## src/rtl/exp_horner_sequencer_if.sv

```systemverilog
// Command/handshake bundle between the range-reduction front end, the
// Horner sequencer and the shared multiplier/adder datapath.
interface exp_horner_sequencer_if #(
    parameter int CNT_W = 3
);
    logic             start;
    logic             abort;
    logic             stall;
    logic             busy;
    logic             done;
    logic [CNT_W-1:0] coef_addr;
    logic             acc_ld;
    logic             mul_ss;
    logic             mul_ss_en;
    logic             add_ss;
    logic             add_ss_en;

    // Sequencer side
    modport slave (
        input  start, abort, stall,
        output busy, done, coef_addr, acc_ld, mul_ss, mul_ss_en, add_ss, add_ss_en
    );

    // Front end / datapath side
    modport master (
        output start, abort, stall,
        input  busy, done, coef_addr, acc_ld, mul_ss, mul_ss_en, add_ss, add_ss_en
    );
endinterface

```

## src/rtl/exp_horner_sequencer.sv

```systemverilog
// Horner-form polynomial sequencer for the exponential unit's Taylor datapath.
// Issues one load/multiply/add command per cycle and walks the coefficient
// ROM address from N_TERMS down to 0. Drives selects and enables only.
//
// state | meaning
// IDLE  | waiting for start, all outputs low
// LOAD  | accumulator loads c[N_TERMS]
// MUL   | multiplier computes acc*x
// ADD   | accumulator takes mul_out + c[k]
// DONE  | accumulator holds y, done pulses
module exp_horner_sequencer #(
    parameter int N_TERMS = 4,
    parameter int CNT_W   = 3
) (
    input logic                  CLK,
    input logic                  rst,
    exp_horner_sequencer_if.slave bus
);

    if (N_TERMS < 1 || (1 << CNT_W) <= N_TERMS) begin : g_bad_params
        $error("exp_horner_sequencer: need N_TERMS >= 1 and 2**CNT_W > N_TERMS");
    end

    localparam logic [CNT_W-1:0] K_TOP    = CNT_W'(N_TERMS);
    localparam logic [CNT_W-1:0] K_TOP_M1 = CNT_W'(N_TERMS - 1);

    typedef enum logic [2:0] {
        IDLE = 3'd0,
        LOAD = 3'd1,
        MUL  = 3'd2,
        ADD  = 3'd3,
        DONE = 3'd4
    } state_t;

    state_t           state_q, state_d;
    logic [CNT_W-1:0] k_q, k_d;

    // State and term counter registers
    always_ff @(posedge CLK or posedge rst) begin
        if (rst) begin
            state_q <= IDLE;
            k_q     <= '0;
        end else begin
            state_q <= state_d;
            k_q     <= k_d;
        end
    end

    // Next state: abort beats stall, stall freezes everything
    always_comb begin
        state_d = state_q;
        k_d     = k_q;
        if (bus.abort) begin
            state_d = IDLE;
            k_d     = '0;
        end else if (!bus.stall) begin
            case (state_q)
                IDLE: begin
                    if (bus.start) begin
                        state_d = LOAD;
                        k_d     = K_TOP;
                    end
                end
                LOAD: begin
                    state_d = MUL;
                    k_d     = K_TOP_M1;
                end
                MUL: begin
                    state_d = ADD;
                end
                ADD: begin
                    // k==0 is tested before decrementing so k never wraps
                    if (k_q == '0) begin
                        state_d = DONE;
                    end else begin
                        state_d = MUL;
                        k_d     = k_q - 1'b1;
                    end
                end
                DONE: begin
                    state_d = IDLE;
                end
                default: begin
                    state_d = IDLE;
                    k_d     = '0;
                end
            endcase
        end
    end

    logic             busy_o, done_o, acc_ld_o, mul_ss_o, mul_en_o, add_ss_o, add_en_o;
    logic [CNT_W-1:0] addr_o;

    // Moore decode of state and k; stall only gates the three enables
    always_comb begin
        busy_o   = 1'b0;
        done_o   = 1'b0;
        acc_ld_o = 1'b0;
        mul_ss_o = 1'b0;
        mul_en_o = 1'b0;
        add_ss_o = 1'b0;
        add_en_o = 1'b0;
        addr_o   = '0;
        case (state_q)
            LOAD: begin
                busy_o   = 1'b1;
                acc_ld_o = 1'b1;
                addr_o   = K_TOP;
            end
            MUL: begin
                busy_o   = 1'b1;
                mul_ss_o = 1'b1;
                mul_en_o = 1'b1;
                addr_o   = k_q;
            end
            ADD: begin
                busy_o   = 1'b1;
                add_en_o = 1'b1;
                addr_o   = k_q;
            end
            DONE: begin
                busy_o   = 1'b1;
                done_o   = 1'b1;
                add_ss_o = 1'b1;
            end
            default: begin
                busy_o = 1'b0;
            end
        endcase
        if (bus.stall) begin
            acc_ld_o = 1'b0;
            mul_en_o = 1'b0;
            add_en_o = 1'b0;
        end
    end

    assign bus.busy      = busy_o;
    assign bus.done      = done_o;
    assign bus.coef_addr = addr_o;
    assign bus.acc_ld    = acc_ld_o;
    assign bus.mul_ss    = mul_ss_o;
    assign bus.mul_ss_en = mul_en_o;
    assign bus.add_ss    = add_ss_o;
    assign bus.add_ss_en = add_en_o;

endmodule

```

## src/flat_wrapper.sv

```systemverilog
// flat-port wrapper written by rule: the top's interface ports become plain ports
module exp_horner_sequencer_flat 
#(
    parameter int N_TERMS = 4,
    parameter int CNT_W   = 3
)
  (CLK, rst, bus_start, bus_abort, bus_stall, bus_busy, bus_done, bus_coef_addr, bus_acc_ld, bus_mul_ss, bus_mul_ss_en, bus_add_ss, bus_add_ss_en);
  exp_horner_sequencer_if #(.CNT_W(CNT_W)) bus_i ();
  input logic CLK;
  input logic rst;
  input wire logic [$bits(bus_i.start)-1:0] bus_start;
  input wire logic [$bits(bus_i.abort)-1:0] bus_abort;
  input wire logic [$bits(bus_i.stall)-1:0] bus_stall;
  output wire logic [$bits(bus_i.busy)-1:0] bus_busy;
  output wire logic [$bits(bus_i.done)-1:0] bus_done;
  output wire logic [$bits(bus_i.coef_addr)-1:0] bus_coef_addr;
  output wire logic [$bits(bus_i.acc_ld)-1:0] bus_acc_ld;
  output wire logic [$bits(bus_i.mul_ss)-1:0] bus_mul_ss;
  output wire logic [$bits(bus_i.mul_ss_en)-1:0] bus_mul_ss_en;
  output wire logic [$bits(bus_i.add_ss)-1:0] bus_add_ss;
  output wire logic [$bits(bus_i.add_ss_en)-1:0] bus_add_ss_en;
  assign bus_i.start = bus_start;
  assign bus_i.abort = bus_abort;
  assign bus_i.stall = bus_stall;
  assign bus_busy = bus_i.busy;
  assign bus_done = bus_i.done;
  assign bus_coef_addr = bus_i.coef_addr;
  assign bus_acc_ld = bus_i.acc_ld;
  assign bus_mul_ss = bus_i.mul_ss;
  assign bus_mul_ss_en = bus_i.mul_ss_en;
  assign bus_add_ss = bus_i.add_ss;
  assign bus_add_ss_en = bus_i.add_ss_en;
  exp_horner_sequencer #(.N_TERMS(N_TERMS), .CNT_W(CNT_W)) u_core (.CLK(CLK), .rst(rst), .bus(bus_i));
endmodule
```

## config.mk

```make
export PLATFORM = ihp-sg13g2
export DESIGN_NAME = exp_horner_sequencer_flat
export DESIGN_NICKNAME = d
export VERILOG_FILES = /design/src/rtl/exp_horner_sequencer_if.sv /design/src/rtl/exp_horner_sequencer.sv /design/src/flat_wrapper.sv
export SDC_FILE = /design/constraint.sdc
export NUM_CORES = 1
export LEC_CHECK = 0
export ABC_AREA = 1
export BUFFER_PORTS_ARGS = -buffer_cell sg13g2_buf_2
export CELL_PAD_IN_SITES_DETAIL_PLACEMENT = 1
export CELL_PAD_IN_SITES_GLOBAL_PLACEMENT = 2
export CORE_AREA = 20 20 83 86
export DETAILED_ROUTE_END_ITERATION = 10
export DIE_AREA = 0 0 103 106
export HOLD_SLACK_MARGIN = 0.1
export PLACE_DENSITY_LB_ADDON = 0.3
export SLEW_MARGIN = 20
export SYNTH_ARGS = -nofsm -noshare
export SYNTH_HDL_FRONTEND = slang
export SYNTH_SLANG_ARGS = --single-unit
```

## constraint.sdc

```tcl
create_clock -name CLK -period 1.7 [get_ports CLK]
set_clock_uncertainty 0.1 [all_clocks]
set_input_delay 0 -clock CLK [delete_from_list [all_inputs] [get_ports CLK]]
set_output_delay 0 -clock CLK [all_outputs]
set_load 0.05 [all_outputs]
```

## Yosys cells after proc, flatten, opt, wreduce, memory -nomap -nowiden

Index checks and enable logic that the tools add are counted.

- Muxes and demuxes: 19
- Equal/unequal tests: 8
- Add/subtract/negate cells: 1
- Div/mod/pow operators: 0
- Magnitude comparators: 0
- Shifts and indexed selects: 0
- Bitwise gates (word level): 0
- Reductions and logical operators: 7
- Multiply operators: 0

Operator list:

| cell | number |
|---|---|
| two-way mux 3 bit | 8 |
| one-hot mux 3 bit (4 select lines) | 2 |
| two-way mux 1 bit | 8 |
| equality test 3 x 2 -> 1 bit (second input constant) | 2 |
| zero test 3 bit | 2 |
| inequality test 3 bit (second input constant) | 2 |
| one-hot mux 3 bit (2 select lines) | 1 |
| AND reduction 4 bit | 1 |
| OR reduction 2 bit | 2 |
| OR reduction 4 bit | 1 |
| equality test 3 x 1 -> 1 bit (second input constant) | 1 |
| equality test 3 bit (second input constant) | 1 |
| subtractor 3 x 1 -> 3 bit (second input constant) | 1 |
| inequality test 2 x 1 -> 1 bit (second input constant) | 1 |
| inequality test 2 bit (second input constant) | 1 |
| AND reduction 2 bit | 1 |

- Word-level logic and storage cells: 37
- RAM bits: 0
- Latch bits: 0
- Input port bits: 5
- ROM bits: 0
- Memories: 0
- Register bits after elaboration: 6
- Output and inout port bits: 10

## Longest topological paths before layout

Gate-level depths: netlist of the first run.

- Depth after elaboration: 5
- Mapped depth: 8

## Worst setup path after synthesis of the first run

No wires, ideal clock.

- Kind: register to register
- From: register u_core.state_q[2]
- To: register u_core.k_q[1]
- Buffers on the path: 0
- Data required time: 1.480 ns
- Slack: 0.344 ns
- Arrival time: 1.137 ns
- Cell stages (with the launch flop): 8
- Cell sequence: dfrbpq_1 -> inv_2 -> nor3_1 -> nor2_2 -> nand2_1 -> nor2_1 -> nand2_1 -> nand2_1

- Word-level cells in the longest chain between the ends: 5

Ends and longest elaborated chain:

| what | RTL line | text |
|---|---|---|
| start, declared | exp_horner_sequencer.sv:35 | `state_t state_q, state_d;` |
| start signal, assigned | exp_horner_sequencer.sv:44 | `state_q <= state_d;` |
| equality test 3 bit / equality test 3 x 2 -> 1 bit (equally long branches) | exp_horner_sequencer.sv:57 | `case (state_q)` |
| OR reduction 2 bit (no line) | - |  |
| one-hot mux 3 bit (4 select lines) | exp_horner_sequencer.sv:57 |  |
| two-way mux 3 bit | exp_horner_sequencer.sv:56 | `end else if (!bus.stall) begin` |
| two-way mux 3 bit | exp_horner_sequencer.sv:53 | `if (bus.abort) begin` |
| end signal, assigned | exp_horner_sequencer.sv:45 | `k_q <= k_d;` |
| end, declared | exp_horner_sequencer.sv:36 | `logic [CNT_W-1:0] k_q, k_d;` |

Several ways; a longest one is shown, not always the timed one. The select of a mux whose other input is x is not followed.
A chain may end at the register's enable or synchronous reset.

## Worst setup path in the final report of the first run

- From: register u_core.state_q[1]
- To: register u_core.state_q[2]

- Word-level cells in the longest chain between the ends: 4

Ends and longest elaborated chain:

| what | RTL line |
|---|---|
| equality test 3 x 2 -> 1 bit (tied with other cells) | exp_horner_sequencer.sv:57 |
| one-hot mux 3 bit (4 select lines) | exp_horner_sequencer.sv:57 |
| two-way mux 3 bit | exp_horner_sequencer.sv:56 |
| two-way mux 3 bit | exp_horner_sequencer.sv:53 |

Several ways; a longest one is shown, not always the timed one. The select of a mux whose other input is x is not followed.

==> metrics.txt, run 1 <==
num rows=16; CP endpoint kind=flip-flop; CTS sink cnt=6; largest net degree at the start of global routing=9; main combinational cell family by area after synthesis=simple AND/OR/NAND/NOR gates; number of port buffers=14; switching share of power=0.306; fin nets=105; H-tree levels=1; number of remaining DRC errors=0; DR WL/cell=roughly 23 um; Final Hold Fails=0; Tapcell Cnt=0; Startpoint Class=flip-flop; Mapped Nets=82; clk slew on worst S/H paths=0.04 ns; vias in the first global route=roughly 560; post-synthesis compound-gate area fraction=0.0891; n_diodes=0; GRT Residual Overflow=0; global-route wire length before repair=about 3700 um; critical path type=reg -> reg; cells after synthesis=77; via count=between 500 and 600; CTS tree=done; Die H=106 um; Seq/Total Area, Yosys=0.321; core box area=3770 um^2; die width=103 um; via/cell ratio=5.34; post-layout minimum cycle time=1.43 ns; GRT Resource Usage Total=0.0315; Yosys cell types=18; MaxCap Viol Count=0; worst min path class=in -> reg; Seq pwr share=0.529; post-synthesis cell area=916 um^2; setup TNS=0 ns; Initial Util=0.243; max-fanout violation count=0; pwr/cell area=361 nW/um^2; Setup Fix Bufs, Post-CTS=0; net load switching power=124 uW; Slew Limit Headroom=0.915; Placed Area=1020 um^2; max-slew violations=0; Routability Congestion=approximately 0.5; mux share of post-synthesis cell area=0; xor/xnor share of the synthesized area=0; routed wire length=2300 um; mean area per synthesized cell=around 12 um^2; overall die area=about 11000 um^2; Logic pwr share=0.304; Final Instance Area=between 1000 and 1500 um^2; Syn. warnings=1; Finish-stage setup viols=0; initial drt markers=27; simple logic cell fraction of the synthesized area=0.505; dpl cells=90; P_leak=0.159 uW; DRT Pass-1 Iters=2; Final Cycle Share=0.839; Clock Tree Buf Depth=2; arrival time at the worst endpoint=1.34 ns; Worst-Margin Slew=roughly 0.21 ns; highest clock rate=approximately 700 MHz; top-level I/O count=15; Area Growth Syn to Fin=23.2%; Critical Path RT=approximately 1.6 ns; status=completed; design internal power=roughly 280 uW; Crit Path Max Fanout=8; Max IR drop VDD=1200 uV; initial antenna violation count=0; fraction of layout instances using a drive strength above 1=0.296; RSZ-0062 raised after global routing=no; latest clock arrival within the worst-skew pair=about 0.15 ns; power share of the clock group=0.167; hpwl dp=1890 um; Non-Filler Instances=slightly below 100; post-route ant nets=0; Yosys reg bits=6; clock root buffer=buf_2; TritonCTS Buffers=3
through the flow:
stage	hold WS [ns]	total power [uW]	util	worst slack, ns
finish	0.103	407	0.299	0.274
detailed placement	0.136	337	0.270	0.590
CTS	0.106	411	0.299	0.268
global route	0.125	433	0.299	0.184
global placement	0.135	338	0.270	0.608
floorplan	0.0237	306	-	0.344
registers in the layout (all words and copies together) (netlist names):
signal,count
u_core.state_q,3
u_core.k_q,3
timing repair:
item | CTS | global route
hold buffers | 5 | 0
endpoints found under the hold margin | 12 | 0
resized for setup | 0 | 0
cells in the mapped netlist:
cell	instances	area, um^2
nor2_1	13	94.3
inv_1	4	21.8
nor3_1	4	36.3
buf_1	1	7.26
o21ai_1	5	45.4
inv_2	2	14.5
dfrbpq_1	6	294
nand3b_1	1	12.7
nand2_2	3	32.7
nor3_2	2	32.7
nor2b_1	2	18.1
buf_8	1	23.6
inv_4	1	10.9
nand3_1	9	81.6
nand2b_1	1	9.07
nand2_1	14	102
nor2_2	4	43.5
a21oi_1	4	36.3
final cells by class:
type	count	area [um^2]
clock buffer	3	27.2
fill	310	2650
inverter	7	47.2
multi-input combinational	62	544
sequential	6	294
timing repair buffer	20	216
layout by cell type, fill, tap and decap left out:
cell type,instances
buf_2,17
inv_2,2
nor2_1,13
nand3b_1,1
buf_1,1
nor2_2,4
nand2b_1,1
o21ai_1,5
a21oi_1,4
inv_1,4
nor3_2,2
dlygate4sd3_1,5
nand3_1,9
nor2b_1,2
inv_4,1
dfrbpq_1,6
nor3_1,4
nand2_2,3
nand2_1,14
logic make-up after synthesis:
group,Yosys count
AND/OR/NAND/NOR,53
buffers and inverters,9
AO/OA/AOI/OAI,9
flip-flops,6
routing by layer:
layer,global-route usage,routed length (um)
Metal5,0,0
Metal4,0,0
Metal3,0.0415,920
Metal2,0.0924,1380
path summary, 6_finish.rpt:
kind | startpoint | to | slack, ns | depth (start not counted)
worst max register to register | u_core.state_q[1] | u_core.state_q[2] | 0.27 | 6
min in group asynchronous | rst | u_core.k_q[1] | 0.46 | 3
worst min register to register | u_core.k_q[2] | u_core.k_q[2] | 0.23 | 2
worst min-delay path | bus_start | u_core.state_q[0] | 0.10 | 5
worst max-delay path | u_core.state_q[1] | u_core.state_q[2] | 0.27 | 6
max in group asynchronous | rst | u_core.state_q[2] | 1.02 | 3
power groups by stage:
stage	Sequential (uW)	Clock, uW	Combinational, uW
after floorplan	215	0	90.7
after global placement	218	0	120
after detailed placement	218	0	119
after CTS	216	69.0	126
after global routing	217	77.6	139
final	215	67.8	124
critical path: stages (launching register included):
cell and delay (ns):
dfrbpq_1 0.19, buf_1 0.18, nand3_1 0.21, nor3_2 0.14
nand2_1 0.06, dlygate4sd3_1 0.38, o21ai_1 0.04
Power figures use the tool's default switching activity.
==> run 2, diff against run 1 <==
==> constraint.sdc (replaced) <==
create_clock -name CLK -period 1.4 [get_ports CLK]
set_clock_uncertainty 0.1 [all_clocks]
set_input_delay 0 -clock CLK [delete_from_list [all_inputs] [get_ports CLK]]
set_output_delay 0 -clock CLK [all_outputs]
set_load 0.05 [all_outputs]
==> run 2 against run 1 <==
Effect of this change:
- global-route usage is essentially flat
- maximum frequency increased by 14%
- clock-buffer cell count is the same
- largest cell class unchanged
- routed wire length decreased by 0.78%
- largest power group unchanged
- total power up 21%
- via count is 5.0% higher
- critical path type unchanged
- worst setup slack got worse by 0.12 ns
==> metrics.txt, run 2 (synthesis gave the netlist of run 1 again) <==
P_leak=0.158 uW (was 0.159 uW); GRT Resource Usage Total=0.0317 (was 0.0315); number of remaining DRC errors=0 (unchanged); Final Hold Fails=0 (unchanged); Initial Util=0.243 (unchanged); overall die area=10900 um^2 (unchanged); pwr/cell area=440 nW/um^2 (was 361 nW/um^2); Crit Path Max Fanout=6 (was 8); arrival time at the worst endpoint=1.18 ns (was 1.34 ns); clock root buffer=buf_2 (unchanged); largest net degree at the start of global routing=9 (unchanged); max-fanout violation count=0 (unchanged); CTS tree=done (unchanged); initial antenna violation count=0 (unchanged); Critical Path RT=1.33 ns (was 1.62 ns); latest clock arrival within the worst-skew pair=0.14 ns (was 0.15 ns); most common cell after layout, fill and taps aside=buf_2 (unchanged); Clock Tree Buf Depth=2 (unchanged); Tapcell Cnt=0 (unchanged); Slew Limit Headroom=0.909 (was 0.915); core box area=3770 um^2 (unchanged); DR WL/cell=23.3 um (was 23.4 um); Die H=106 um (unchanged); RSZ-0062 raised after global routing=no (unchanged); via/cell ratio=5.60 (was 5.34); top-level I/O count=15 (unchanged); Max IR drop VDD=1130 uV (was 1200 uV); initial drt markers=52 (was 27); Area Growth Syn to Fin=22.6% (was 23.2%); Finish-stage setup viols=0 (unchanged); fin nets=105 (unchanged); critical path type=reg -> reg (unchanged); most frequent cells in the layout=buf_2, nand2_1, nor2_1, nand3_1, o21ai_1 (was buf_2, nand2_1, nor2_1, nand3_1, dfrbpq_1); post-route ant nets=0 (unchanged); n_diodes=0 (unchanged); setup TNS=0 ns (unchanged); number of port buffers=14 (unchanged); MaxCap Viol Count=0 (unchanged); DRT Pass-1 Iters=3 (was 2); status=completed (unchanged); num rows=16 (unchanged); max-slew violations=0 (unchanged); worst min path class=in -> reg (unchanged); Routability Congestion=0.491 (was 0.499); hpwl dp=1820 um (was 1890 um); fraction of layout instances using a drive strength above 1=0.316 (was 0.296); H-tree levels=1 (unchanged); routed wire length=2280 um (was 2300 um); TritonCTS Buffers=3 (unchanged); global-route wire length before repair=3870 um (was 3650 um); Worst-Margin Slew=0.227 ns (was 0.212 ns); CP endpoint kind=flip-flop (unchanged); die width=103 um (unchanged); Util after Layout=0.298 (was 0.299); Startpoint Class=flip-flop (unchanged); highest clock rate=800 MHz (was 701 MHz); vias in the first global route=636 (was 558); largest registers=u_core.k_q (3), u_core.state_q (3) (unchanged); CTS sink cnt=6 (unchanged); post-layout minimum cycle time=1.25 ns (was 1.43 ns); clk slew on worst S/H paths=0.04 ns (about the same); Final Cycle Share=0.893 (was 0.839); via count=549 (was 523); GRT Residual Overflow=0 (unchanged)
-- run 2: cell count changes in the layout (fill, tap and decap cells not counted) --
cell / before / now
buf_1: 1 / 2
dlygate4sd3_1: 5 / 4
dfrbpq_1: 6 / 4
dfrbpq_2: 0 / 2
-- run 2: critical path: stages (launching register included) --
cell and delay, ns:
dfrbpq_2 0.23, nor2_2 0.08, nand2_2 0.06, nor2_1 0.08, nor2_2 0.07, dlygate4sd3_1 0.42
nand2_1 0.05, o21ai_1 0.04
-- run 2: final cells by class --
type	count	area, um^2
multi-input combinational	62	544
inverter	7	47.2
timing repair buffer	20	207
sequential	6	298
clock buffer	3	27.2
fill	308	2650
-- run 2: worst paths after layout --
| check | from | end | slack, ns | depth (start not counted) |
|---|---|---|---|---|
| max | u_core.state_q[2] | u_core.state_q[2] | 0.15 | 7 |
| min | bus_start | u_core.state_q[0] | 0.11 | 5 |
| max reg2reg | u_core.state_q[2] | u_core.state_q[2] | 0.15 | 7 |
| min reg2reg | u_core.k_q[2] | u_core.k_q[2] | 0.24 | 2 |
| max in group asynchronous | rst | u_core.state_q[1] | 0.72 | 3 |
| min in group asynchronous | rst | u_core.state_q[0] | 0.46 | 3 |
-- run 2: through the flow --
step           cells  total power (uW)  setup WS (ns)  hold WS [ns]  area, um^2
2_1_floorplan     77               371         0.0435        0.0237         916
3_3_place_gp      90               410          0.355         0.140        1020
3_5_place_dp      90               409          0.330         0.136        1020
4_1_cts           97               495         0.0560         0.104        1110
5_1_grt           98               524         0.0572         0.164        1120
6_report          98               494          0.150         0.113        1120
-- run 2: repair_timing --
item / in CTS / in global routing
hold buffers: 4 / 0
setup endpoints to repair: 0 / 2
setup buffers: 0 / 1
resized for setup: 0 / 2
hold endpoints to repair: 12 / 0
-- run 2: power by group --
part           switching [uW]  internal (uW)
logic                    98.6           50.9
registers                14.6            252
clock network            36.0           42.0
total                     149            345
-- run 2: routing by layer --
| metal | global-route usage | wire [um] | vias to the layer above | share of wire |
|---|---|---|---|---|
| Metal1 | - | - | 295 | - |
| Metal2 | 0.0860 | 1270 | 254 | 0.56 |
| Metal3 | 0.0467 | 1010 | 0 | 0.44 |
| Metal4 | 0 | 0 | 0 | 0 |
| Metal5 | 0 | 0 | - | 0 |
==> run 3, diff against run 2 <==
--- a/config.mk
+++ b/config.mk
@@ -7,13 +7,12 @@
 export LEC_CHECK = 0
 export ABC_AREA = 1
 export BUFFER_PORTS_ARGS = -buffer_cell sg13g2_buf_2
-export CELL_PAD_IN_SITES_DETAIL_PLACEMENT = 1
-export CELL_PAD_IN_SITES_GLOBAL_PLACEMENT = 2
 export CORE_AREA = 20 20 83 86
+export CTS_CLUSTER_DIAMETER = 120
 export DETAILED_ROUTE_END_ITERATION = 10
 export DIE_AREA = 0 0 103 106
 export HOLD_SLACK_MARGIN = 0.1
-export PLACE_DENSITY_LB_ADDON = 0.3
+export PLACE_DENSITY = 0.49
 export SLEW_MARGIN = 20
 export SYNTH_ARGS = -nofsm -noshare
 export SYNTH_HDL_FRONTEND = slang
==> run 3 against run 2 <==
Effect of this change:
- sequential power hardly changed
- first-iteration DRC count is 13% lower
- via count is 1.3% lower
- highest routed layer is now Metal4
- register-to-register slack better by 0.11 ns
- largest cell class unchanged
- critical endpoint is now u_core.k_q[0]
- combinational power hardly changed
==> metrics.txt, run 3 (synthesis gave the netlist of run 1 again) <==
global-route wire length before repair=3450 um (was 3870 um); GRT Resource Usage Total=0.0300 (was 0.0317); crit path launch=u_core.state_q[1] (was u_core.state_q[2]); Crit Path Max Fanout=6 (unchanged); setup TNS=0 ns (unchanged); Area Growth Syn to Fin=21.4% (was 22.6%); Multi-input gate area=544 um^2 (unchanged); Critical Path RT=1.33 ns (about the same); worst setup margin=0.259 ns (was 0.150 ns); post_cts resized=0 (unchanged); Hold Path Stages=2 (was 5); r2r worst-path depth=7 (unchanged); via count=542 (was 549); Metal4 Routed Length=54 um (was 0 um); die width=103 um (unchanged); critical path type=reg -> reg (unchanged); via/cell ratio=5.59 (was 5.60); status=completed (unchanged); Final Hold Fails=0 (unchanged); Max IR drop VDD=3040 uV (was 1130 uV); CP endpoint kind=flip-flop (unchanged); fraction of layout instances using a drive strength above 1=0.299 (was 0.316); GRT Residual Overflow=0 (unchanged); top-level I/O count=15 (unchanged); routed wire length=2150 um (was 2280 um); vias in the first global route=532 (was 636); RSZ-0062 raised after global routing=no (unchanged); DRT Pass-1 Iters=4 (was 3); most frequent cells in the layout=buf_2, nand2_1, nor2_1, nand3_1, dfrbpq_1 (was buf_2, nand2_1, nor2_1, nand3_1, o21ai_1); Slew Limit Headroom=0.910 (was 0.909); Worst-Margin Slew=0.226 ns (was 0.227 ns); TritonCTS Buffers=3 (unchanged); P_leak=0.167 uW (was 0.158 uW); hpwl dp=1730 um (was 1820 um); number of remaining DRC errors=0 (unchanged); crit path to=u_core.k_q[0] (was u_core.state_q[2]); wire length on Metal3=801 um (was 1010 um); most common cell after layout, fill and taps aside=buf_2 (unchanged); H-tree levels=1 (unchanged); Non-Filler Instances=97 (was 98); FF-to-FF Start=u_core.state_q[1] (was u_core.state_q[2]); Finish-stage setup viols=0 (unchanged); largest net degree at the start of global routing=9 (unchanged); Final Instance Area=1110 um^2 (was 1120 um^2); initial drt markers=45 (was 52); Startpoint Class=flip-flop (unchanged); n_diodes=0 (unchanged); Die H=106 um (unchanged); clk slew on worst S/H paths=0.04 ns (about the same); CTS sink cnt=6 (unchanged); final hold slack=0.220 ns (was 0.113 ns); latest clock arrival within the worst-skew pair=0.15 ns (was 0.14 ns); MaxCap Viol Count=0 (unchanged); initial antenna violation count=0 (unchanged); pwr/cell area=444 nW/um^2 (was 440 nW/um^2); Initial Util=0.243 (unchanged); worst min path class=reg -> reg (was in -> reg); overall die area=10900 um^2 (unchanged); CTS tree=done (unchanged); Routability Congestion=0.480 (was 0.491); core box area=3770 um^2 (unchanged); arrival time at the worst endpoint=1.07 ns (was 1.18 ns); post-layout minimum cycle time=1.14 ns (was 1.25 ns); clock root buffer=buf_2 (unchanged); number of port buffers=14 (unchanged); Clock Tree Buf Depth=2 (unchanged); Placed Area=1020 um^2 (unchanged); largest registers=u_core.k_q (3), u_core.state_q (3) (unchanged); num rows=16 (unchanged); post-route ant nets=0 (unchanged); dpl cells=90 (unchanged); max-fanout violation count=0 (unchanged); setup slack at placement=0.301 ns (was 0.330 ns); DR WL/cell=22.2 um (was 23.3 um); Metal2 WL=1290 um (was 1270 um); highest clock rate=877 MHz (was 800 MHz); Final Cycle Share=0.815 (was 0.893); max-slew violations=0 (unchanged); Reg2Reg Setup Slack=0.26 ns (was 0.15 ns); Filler cells=278 (was 308); FF/Latch Area=294 um^2 (was 298 um^2); fin nets=104 (was 105); reg-to-reg critical path endpoint=u_core.k_q[0] (was u_core.state_q[2]); Tapcell Cnt=0 (unchanged)
-- run 3: critical path, stage by stage, from the launching register on --
cell      delay [ns]
dfrbpq_1        0.26
buf_1           0.17
nand3_1         0.19
nor2_1          0.10
nor2_1          0.05
nand2_2         0.04
nand3_1         0.07
nand2_1         0.05
-- run 3: area by class of cell --
type                       count  share of cell area
multi-input combinational     62               0.489
timing repair buffer          19               0.179
inverter                       7              0.0424
clock buffer                   3              0.0245
sequential                     6               0.264
-- run 3: how the worst min path moves through the flow --
stage / start / end
floorplan: bus_stall / bus_acc_ld
global placement: bus_abort / u_core.state_q[2]
detailed placement: bus_abort / u_core.state_q[2]
CTS: u_core.k_q[2] / u_core.k_q[2]
global route: u_core.k_q[2] / u_core.k_q[2]
finish: u_core.k_q[2] / u_core.k_q[2]
-- run 3: per-stage QoR --
stage | total power (uW) | utilization
6_report | 494 | 0.295
5_1_grt | 523 | 0.295
4_1_cts | 498 | 0.295
3_5_place_dp | 407 | 0.270
3_3_place_gp | 410 | 0.270
2_1_floorplan | 371 | -
-- run 3: per-layer routing --
metal | part of all wire | vias up | GRT usage
Metal2 | 0.60 | 235 | 0.0860
Metal4 | 0.025 | 0 | 0
Metal5 | 0 | - | 0
Metal3 | 0.37 | 10 | 0.0408
Metal1 | - | 297 | -
-- run 3: power by group --
part	total, uW	internal [uW]	switching, uW
logic	148	48.9	98.9
clock network	82.9	42.1	40.6
registers	263	250	12.9
-- run 3: repair_timing --
action / in CTS / in global routing
endpoints found under the hold margin: 12 / 0
setup buffers: 0 / 0
hold buffers: 4 / 0
